===== src/rtl/ff_bank.sv =====
// Bank of WIDTH independent flip-flops whose behaviour (D, T, JK or SR) is chosen at run time.
// Adds an enable, a synchronous clear, a sticky SR-invalid flag and a per-bit change report.
module ff_bank #(
   parameter int                 WIDTH   = 8,
   parameter logic [WIDTH-1:0]   RST_VAL = {WIDTH{1'b0}}
) (
   input  logic               clk,
   input  logic               rst_n,
   input  logic [1:0]         mode,
   input  logic               en,
   input  logic               clr,
   input  logic [WIDTH-1:0]   a,
   input  logic [WIDTH-1:0]   b,
   output logic [WIDTH-1:0]   q,
   output logic [WIDTH-1:0]   qn,
   output logic [WIDTH-1:0]   chg,
   output logic               err_sr
);

   localparam logic [1:0] MODE_D  = 2'b00;
   localparam logic [1:0] MODE_T  = 2'b01;
   localparam logic [1:0] MODE_JK = 2'b10;
   localparam logic [1:0] MODE_SR = 2'b11;

   logic [WIDTH-1:0] q_q, q_d;
   logic [WIDTH-1:0] chg_q, chg_d;
   logic             err_q, err_d;

   always_comb begin
      q_d   = q_q;
      err_d = err_q;
      if (clr) begin
         q_d   = RST_VAL;
         err_d = 1'b0;
      end else if (en) begin
         // a and b are only looked at inside the enable, so X inputs cannot leak in while idle.
         for (int i = 0; i < WIDTH; i++) begin
            case (mode)
               MODE_D:  q_d[i] = a[i];
               MODE_T:  q_d[i] = q_q[i] ^ a[i];
               MODE_JK: begin
                  case ({a[i], b[i]})
                     2'b01:   q_d[i] = 1'b0;
                     2'b10:   q_d[i] = 1'b1;
                     2'b11:   q_d[i] = ~q_q[i];
                     default: q_d[i] = q_q[i];
                  endcase
               end
               default: begin
                  case ({a[i], b[i]})
                     2'b01:   q_d[i] = 1'b0;
                     2'b10:   q_d[i] = 1'b1;
                     default: q_d[i] = q_q[i];
                  endcase
               end
            endcase
         end
         if ((mode == MODE_SR) && |(a & b))
            err_d = 1'b1;
      end
      chg_d = q_d ^ q_q;
   end

   always_ff @(posedge clk or negedge rst_n) begin
      if (!rst_n) begin
         q_q   <= RST_VAL;
         chg_q <= '0;
         err_q <= 1'b0;
      end else begin
         q_q   <= q_d;
         chg_q <= chg_d;
         err_q <= err_d;
      end
   end

   assign q      = q_q;
   assign qn     = ~q_q;
   assign chg    = chg_q;
   assign err_sr = err_q;

endmodule


===== config.mk =====
export PLATFORM = asap7
export DESIGN_NAME = ff_bank
export DESIGN_NICKNAME = d
export VERILOG_FILES = /design/src/rtl/ff_bank.sv
export SDC_FILE = /design/constraint.sdc
export NUM_CORES = 1
export LEC_CHECK = 0
export BUFFER_PORTS_ARGS = -buffer_cell BUFx2_ASAP7_75t_R
export CORE_MARGIN = 1.5
export CORE_UTILIZATION = 35
export CORNER = WC
export CTS_CLUSTER_SIZE = 24
export DETAILED_ROUTE_END_ITERATION = 10
export HOLD_SLACK_MARGIN = 3.0
export PLACE_DENSITY = 0.54
export SETUP_SLACK_MARGIN = 40.0
export SLEW_MARGIN = 40
export SYNTH_ARGS = -nofsm -noshare
export SYNTH_HDL_FRONTEND = slang
export SYNTH_SLANG_ARGS = --single-unit

===== constraint.sdc =====
# times in ps, capacitances in fF
create_clock -name clk -period 690 [get_ports clk]
set_input_delay 69 -clock clk [delete_from_list [all_inputs] [get_ports clk]]
set_output_delay 69 -clock clk [all_outputs]
set_load 3 [all_outputs]

# Word level (Yosys, flattened, before mapping)
# Index checks and enable logic that the tools add are counted.
[classes] eq_ne=27 muxes=29 bitwise=19 n_reduce_logical=6
[op_table] operator="$pmux 1 s3" n=16
[op_table] operator="$eq 2x2->1 const B" n=18
[op_table] operator="$eq 2x1->1 const B" n=9
[op_table] operator="$mux 8" n=2
[op_table] operator="$pmux 1 s2" n=8
[op_table] operator="$and 8x8->8" n=1
[op_table] operator="$not 1->1" n=8
[op_table] operator="$not 8->8" n=1
[op_table] operator="$reduce_or 8->1" n=1
[op_table] operator="$xor 1x1->1" n=8
[op_table] operator="$xor 8x8->8" n=1
[op_table] operator="$reduce_bool 2->1" n=2
[op_table] operator="$mux 1" n=3
[op_table] operator="$logic_not 2->1" n=1
[op_table] operator="$reduce_and 2->1" n=1
[op_table] operator="$logic_and 1x1->1" n=1
[word_totals] ff_bits=17 input_bits=22 out_inout_bits=25

# Logic depth before layout (Yosys ltp)
# Gate-level depths: netlist of the first run.
[depth] ltp_word=6 depth_mapped=5

# Worst setup path before layout of the first run
# No wires, ideal clock.
[synth_timing] path_type="register -> register" from="reg q_q[2] (netlist: q[2])" to="reg chg_q[2] (netlist: chg[2])" arrival_ps=295.7 required_time_ps=656.0 slack_ps=360.3 stages_incl_launch_ff=5 cell_sequence="DFFASRHQNx1 > INVx2 > AND4x1 > OA31x2 > OR3x1"
[synth_via] elab_chain_cells=6 word_cells_on_any_way=8
[synth_rtl] item="start, declared" line="25" source="logic [WIDTH-1:0] q_q, q_d;"
[synth_rtl] item="start signal, assigned" line="70" source="q_q <= q_d;"
[synth_rtl] item="$not 1->1" line="45" source="2'b11: q_d[i] = ~q_q[i];"
[synth_rtl] item="$pmux 1 s3" line="42" source="case ({a[i], b[i]})"
[synth_rtl] item="$pmux 1 s3" line="38" source="case (mode)"
[synth_rtl] item="$mux 8" line="35" source="end else if (en) begin"
[synth_rtl] item="$mux 8" line="32" source="if (clr) begin"
[synth_rtl] item="$xor 8x8->8 *" line="61" source="chg_d = q_d ^ q_q;"
[synth_rtl] item="named net chg_d[2]" line="26" source="logic [WIDTH-1:0] chg_q, chg_d;"
[synth_rtl] item="end signal, assigned" line="71" source="chg_q <= chg_d;"
[synth_rtl] item="end, declared" line="26"
# Mark *: on every way through the listed nets, which the timed path passes. The rest lies on a longest branch.
# A chain may end at the register's enable or synchronous reset.

# Worst setup path after layout of the first run
[layout_timing] from="reg q_q[7] (netlist: q[7])" to="out q[7]"
[layout_lines] item="end, declared" line="14" source="output logic [WIDTH-1:0] q,"
# No word-level cell between the ends.

==> out/results.tsv, run 1 <==
stage	metric	value	unit
run_status	status	finished clean	
global_route	total congestion overflow	0	
clock_tree	post_cts resized	0	
sta	final cycle utilization of the critical path	52.7	%
clock_tree	latest clock arrival within the worst-skew pair	66	ps
yosys	most used flip-flop cell after synthesis	DFFASRHQNx1_ASAP7_75t_R	
critical_path	worst endpoint data arrival time	294	ps
yosys	#FFs+latches synth	17	
sta	highest attainable clock frequency	2.75	GHz
floorplanning	die span in y	10.9	µm
clock_tree	number of sinks on the clock net	17	
route	vias per cell	6.17	
sta	min cycle time layout	363	ps
yosys	synthesized area	21.8	µm²
route	number of vias in the routed layout	1807	
sta	Slew Limit Headroom	58.1	%
cells_and_area	area grow syn2layout	25.1	%
yosys	library cell with the highest instance count after synthesis	INVx1_ASAP7_75t_R	
min_path	worst hold path class	in -> async	
clock_tree	Longest Clk Path Bufs	2	
sta	setup TNS	0	ps
global_route	total routing usage reported by global routing	5.32	%
floorplanning	x dimension of the die	10.9	µm
run	maxcap violations	0	
yosys	most frequent cells after synthesis	INVx1_ASAP7_75t_R (30), OR3x1_ASAP7_75t_R (28), DFFASRHQNx1_ASAP7_75t_R (17)	
floorplanning	Die Outline Area	119	µm²
yosys	sequential-to-total area share from yosys stat	29.5	%
floorplanning	effective utilization at floorplan	36.6	%
yosys	Syn Inst Count	178	
critical_path	crit start category	flip-flop	
critical_path	depth of the worst register-to-register path	4	
cells_and_area	Antenna Diode Count	0	
placement	number of port buffers	46	
floorplanning	Core Box Area	59.6	µm²
sta	final-report setup violation count	0	
critical_path	capturing element type of the critical path	output pin	
route	# DRC	0	
route	sum of routed wire length over all layers	512	µm
global_route	global-route wire length before repair	832	µm
route	drt wl/cell	1.75	µm
critical_path	critical path class	reg -> out	
power	VDD IR max	0.571	mV
route	routed length on M3	226	µm
route	detailed router's first-iteration violation count	61	
sta	transition time at the pin with the least slew margin	134	ps
route	routed length on M2	217	µm
floorplanning	floorplan row count	28	
critical_path	crit path max fanout	5	
yosys	number of different library cells in the post-synthesis netlist	28	
route	first-pass iteration count of the detailed router	3	
clock_tree	Clock Tree Root	BUFx2_ASAP7_75t_R	
clock_tree	clock-pin transition on the worst setup and hold timing paths	52	ps
yosys	largest cells by area after synthesis	DFFASRHQNx1_ASAP7_75t_R (30%), OR3x1_ASAP7_75t_R (11%), AO31x2_ASAP7_75t_R (6.4%)	
clock_tree	CTS tree	done	
yosys	Synth warnings	1	
route	M4 wire len	39	µm
global_route	via count of the first global-routing pass	1677	
cells_and_area	fraction of layout cells with a size suffix above 1	35.0	%
sta	final hold violation count	0	
power	leakage component of the power	270	nW
yosys	share of Yosys cell area claimed by the top area cell type	29.5	%
placement	sum of net half-perimeters after detailed placement	401	µm
power	power per cell area	1970	mW/mm²
yosys	mean instance size in the synthesized netlist	0.123	µm²
yosys	fraction of synthesis flops using an asynchronous set or reset pin	100	%
cells_and_area	# nets final	260	
yosys	cell taking the most area after synthesis	DFFASRHQNx1_ASAP7_75t_R	
clock_tree	clock buffer count from CTS	3	
sta	final setup skew	2.71	ps
global_route	maximum number of pins on one net before global-route repair	26	
route	DRT antenna net count	0	
critical_path	Req. time, crit path	621	ps
clock_tree	H-Tree Level Count	1	
clock_tree	Post-CTS Hold Buffers	0	
sta	Slew Viols, Final	0	
sta	setup repair after global routing missed its margin	false	
sta	final-layout worst hold slack	7.21	ps
placement	final weighted congestion of routability-driven global placement	0.506	
clock_tree	buffer count from post-CTS setup fixing	0	
floorplanning	Top-Level Pins	47	
-- state kept, by name (all words and copies together), names as in the netlist --
register	flops
chg	8
err_sr	1
q	8
-- layout by cell type (no fill, tap or decap), types with 3 or more instances in the layout --
cell,instances
NAND2x1_ASAP7_75t_R,14
BUFx2_ASAP7_75t_R,50
OA21x2_ASAP7_75t_R,13
INVx2_ASAP7_75t_R,3
INVx1_ASAP7_75t_R,30
AOI21x1_ASAP7_75t_R,6
AND2x2_ASAP7_75t_R,5
TIEHIx1_ASAP7_75t_R,17
NAND3x1_ASAP7_75t_R,6
OR4x1_ASAP7_75t_R,6
OR3x1_ASAP7_75t_R,28
AND3x1_ASAP7_75t_R,14
DFFASRHQNx1_ASAP7_75t_R,17
AO31x2_ASAP7_75t_R,6
-- final cells by class --
cell class,instances,area (µm²)
tie,17,0.744
clock buffer,4,0.292
multi-input combinational,118,13.0
inverter,33,1.49
timing repair buffer,48,3.65
sequential,17,6.44
tap,56,1.63
fill,380,32.3
-- per-stage QoR --
step	utilization (%)	total power, mW	instance area, µm²	std cells	worst slack [ps]
after global routing	45.8	0.0564	27.3	293	311
after floorplan	-	0.0351	22.5	194	360
after CTS	45.8	0.0544	27.3	293	322
after global placement	44.8	0.0418	26.7	287	307
after detailed placement	45.3	0.0422	27.0	289	304
final	45.8	0.0538	27.3	293	327
-- where the power goes --
part | leakage (nW) | internal (mW) | total [mW] | switching [mW]
clock network | 3.77 | 0.00460 | 0.0123 | 0.00773
registers | 34.4 | 0.0174 | 0.0188 | 0.00145
logic | 231 | 0.00938 | 0.0226 | 0.0130
-- routing by layer --
metal  global-route usage (%)  part of all wire, %
M4                       1.73                  7.6
M6                          0                    0
M7                          0                    0
M3                       9.57                   44
M2                       12.4                   42
M5                       2.30                  5.5
-- kinds of logic (layout without fill, tap and decap cells) --
group	count (synthesis)	count (layout)	synth area share (%)
flip-flops	17	17	29.5
other	1	17	0.200
AO/OA/AOI/OAI	38	38	24.5
AND/OR/NAND/NOR	80	80	35.3
buffers and inverters	42	85	10.5
-- worst max-delay path: stages (launching register included) --
cell,delay [ps]
DFFASRHQNx1_ASAP7_75t_R,128
INVx1_ASAP7_75t_R,51
BUFx2_ASAP7_75t_R,49
-- final timing paths --
path / from / to / slack (ps)
setup reg to reg: q[7] / chg[7] / 378
hold reg to reg: err_sr / err_sr / 107
hold / removal: rst_n / chg[3] / 7
min in group clk: clr / chg[7] / 50
setup / recovery: q[7] / q[7] / 327
max in group asynchronous: rst_n / chg[2] / 649
Power figures use the tool's default switching activity.
==> run 2: changes to the inputs <==
==> constraint.sdc (replaced) <==
# times in ps, capacitances in fF
create_clock -name clk -period 360 [get_ports clk]
set_input_delay 36 -clock clk [delete_from_list [all_inputs] [get_ports clk]]
set_output_delay 36 -clock clk [all_outputs]
set_load 3 [all_outputs]
==> run 2 against run 1 <==
Against the previous run: register-to-register slack worse by 330 ps; die area unchanged; global-route usage is 0.053 points higher; non-clock buffer count is 20 higher; hold slack improved by 6.7 ps; first-iteration DRC count is 48% lower; wire length up 4.7%; clock power grew 91%; combinational power grew 110%; sequential power up 89%; final cell count increased by 6.8%; critical endpoint is now chg[7]; largest power group unchanged; highest routed layer unchanged.
==> out/results.tsv, run 2 (synthesized netlist as in run 1, its figures left out) <==
stage	metric	value	unit	change
floorplanning	die span in y	10.9	µm	unchanged
critical_path	largest stage delay on the critical path	122	ps	was 128 ps
clock_tree	Clock Tree Root	BUFx2_ASAP7_75t_R		unchanged
placement	final weighted congestion of routability-driven global placement	0.506		about the same
clock_tree	latest clock arrival within the worst-skew pair	66	ps	about the same
route	number of vias in the routed layout	1927		was 1,807
cells_and_area	fraction of layout cells with a size suffix above 1	41.2	%	was 35.0%
power	Logic pwr share	44.7	%	was 42.0%
critical_path	worst endpoint data arrival time	362	ps	was 294 ps
run_status	status	finished clean		unchanged
clock_tree	CTS tree	done		unchanged
cells_and_area	most used cells in the layout excluding fill and tap cells	BUFx2_ASAP7_75t_R (67), OR3x1_ASAP7_75t_R (28), INVx1_ASAP7_75t_R (27)		was BUFx2_ASAP7_75t_R (50), INVx1_ASAP7_75t_R (30), OR3x1_ASAP7_75t_R (28)
critical_path	critical path class	reg -> reg		was reg -> out
sta	final cycle utilization of the critical path	88.1	%	
route	DRT antenna net count	0		unchanged
floorplanning	Top-Level Pins	47		unchanged
floorplanning	Die Outline Area	119	µm²	unchanged
sta	final-report setup violation count	0		unchanged
cells_and_area	Layout fillers	347		was 380
critical_path	ordered list of cells on the worst path	BUFx2, OR4x1, AO31x2, NAND3x1		was INVx1, BUFx2
cells_and_area	final core occ	48.4	%	was 45.8%
sta	Slew Limit Headroom	59.0	%	was 58.1%
critical_path	crit path max fanout	4		was 5
sta	final setup skew	4.32	ps	was 2.71 ps
power	cell-internal power	0.0630	mW	was 0.0313 mW
floorplanning	effective utilization at floorplan	36.6	%	unchanged
route	# DRC	0		unchanged
power	power share of the clock group	22.0	%	was 22.9%
sta	setup repair after global routing missed its margin	true		was false
min_path	worst hold path class	in -> reg		was in -> async
global_route	total congestion overflow	0		unchanged
clock_tree	H-Tree Level Count	1		unchanged
sta	min cycle time layout	317	ps	
floorplanning	floorplan row count	28		unchanged
global_route	global-route wire length before repair	845	µm	was 832 µm
power	switching power share of the total	40.7	%	was 41.2%
critical_path	Slowest cell on crit path	DFFASRHQNx1_ASAP7_75t_R		unchanged
global_route	total routing usage reported by global routing	5.37	%	was 5.32%
cells_and_area	Non-Filler Instances	313		was 293
route	sum of routed wire length over all layers	536	µm	was 512 µm
placement	worst setup slack before clock tree synthesis	9.89	ps	was 304 ps
clock_tree	clock-pin transition on the worst setup and hold timing paths	51	ps	was 52 ps
power	fraction of power consumed by sequential logic	33.2	%	was 35.1%
route	vias per cell	6.16		was 6.17
run	maxcap violations	0		unchanged
cells_and_area	Antenna Diode Count	0		unchanged
route	drt wl/cell	1.71	µm	was 1.75 µm
clock_tree	Longest Clk Path Bufs	2		unchanged
floorplanning	x dimension of the die	10.9	µm	unchanged
global_route	via count of the first global-routing pass	1752		was 1,677
floorplanning	Core Box Area	59.6	µm²	unchanged
sta	setup TNS	0	ps	unchanged
placement	post-placement cell area	27.1	µm²	was 27.0 µm²
sta	highest attainable clock frequency	3.15	GHz	
sta	Slew Viols, Final	0		unchanged
clock_tree	number of sinks on the clock net	17		unchanged
critical_path	capturing element type of the critical path	flip-flop		was output pin
power	leakage component of the power	296	nW	was 270 nW
route	detailed router's first-iteration violation count	32		was 61
route	first-pass iteration count of the detailed router	4		was 3
placement	cell count after placement	291		was 289
placement	number of port buffers	46		unchanged
power	net switching component of the power	0.0435	mW	was 0.0221 mW
sta	final hold violation count	0		unchanged
cells_and_area	post-route cell area	28.8	µm²	was 27.3 µm²
cells_and_area	# nets final	280		was 260
power	power per cell area	3700	mW/mm²	was 1970 mW/mm²
cells_and_area	commonest non-fill, non-tap cell in the layout	BUFx2_ASAP7_75t_R		unchanged
clock_tree	clock buffer count from CTS	3		unchanged
placement	sum of net half-perimeters after detailed placement	401	µm	about the same
global_route	maximum number of pins on one net before global-route repair	26		unchanged
sta	transition time at the pin with the least slew margin	131	ps	was 134 ps
power	VDD IR max	0.895	mV	was 0.571 mV
critical_path	Req. time, crit path	404	ps	was 621 ps
sta	min setup slack post-route	42.7	ps	was 327 ps
cells_and_area	area grow syn2layout	32.1	%	was 25.1%
critical_path	crit start category	flip-flop		unchanged
run 2: cell types whose count changed in the layout (fill, tap and decap cells not counted), sizes merged:
cell  delta
BUF     +20
run 2: layer usage:
layer | routed length (µm) | global-route usage (%)
M2 | 217 | 12.2
M5 | 31 | 2.20
M7 | 0 | 0
M4 | 47 | 1.76
M6 | 0 | 0
M3 | 239 | 10.1
run 2: worst max-delay path, delay by kind of cell, from the launching register on:
kind	cells	cell delay (ps)
flops	1	122
simple gates	2	89
buf+inv	1	48
compound gates	1	36
run 2: path summary, 6_finish.rpt:
check                            start      to  slack, ps  depth (start not counted)
worst max register to register    q[7]  chg[7]         43                          4
worst min register to register  err_sr  err_sr        106                          2
min in group asynchronous        rst_n    q[6]         20                          3
worst min-delay path                en    q[4]         14                          2
worst max-delay path              q[7]  chg[7]         43                          4
max in group asynchronous        rst_n    q[2]        306                          3
run 2: area by class of cell:
| type | count | area, µm² | area share (%) |
|---|---|---|---|
| Tap cell | 56 | 1.63 | 5.66 |
| Inverter | 33 | 1.53 | 5.31 |
| Timing Repair Buffer | 68 | 5.15 | 17.8 |
| Clock buffer | 4 | 0.292 | 1.01 |
| Sequential cell | 17 | 6.44 | 22.3 |
| Tie cell | 17 | 0.744 | 2.58 |
| Multi-Input combinational cell | 118 | 13.0 | 45.2 |
run 2: timing repair:
item / CTS / global route
endpoints found under the hold margin: 18 / 0
endpoints found under the setup margin: 6 / 9
resized for setup: 1 / 2
hold buffers: 3 / 0
pin swaps: 0 / 6
setup buffers: 9 / 6
run 2: stage by stage:
| step | power (mW) | hold WS [ps] |
|---|---|---|
| 4_1_cts | 0.107 | 12.3 |
| 5_1_grt | 0.112 | 14.6 |
| 3_3_place_gp | 0.0803 | 62.1 |
| 2_1_floorplan | 0.0670 | 7.75 |
| 6_report | 0.107 | 13.9 |
| 3_5_place_dp | 0.0808 | 62.6 |
run 2: power by group through the flow:
stage | combinational [mW] | sequential (mW) | clock [mW]
2_1_floorplan | 0.0290 | 0.0380 | 0
3_3_place_gp | 0.0432 | 0.0371 | 0
3_5_place_dp | 0.0438 | 0.0370 | 0
4_1_cts | 0.0469 | 0.0354 | 0.0242
5_1_grt | 0.0505 | 0.0357 | 0.0255
6_report | 0.0478 | 0.0355 | 0.0235
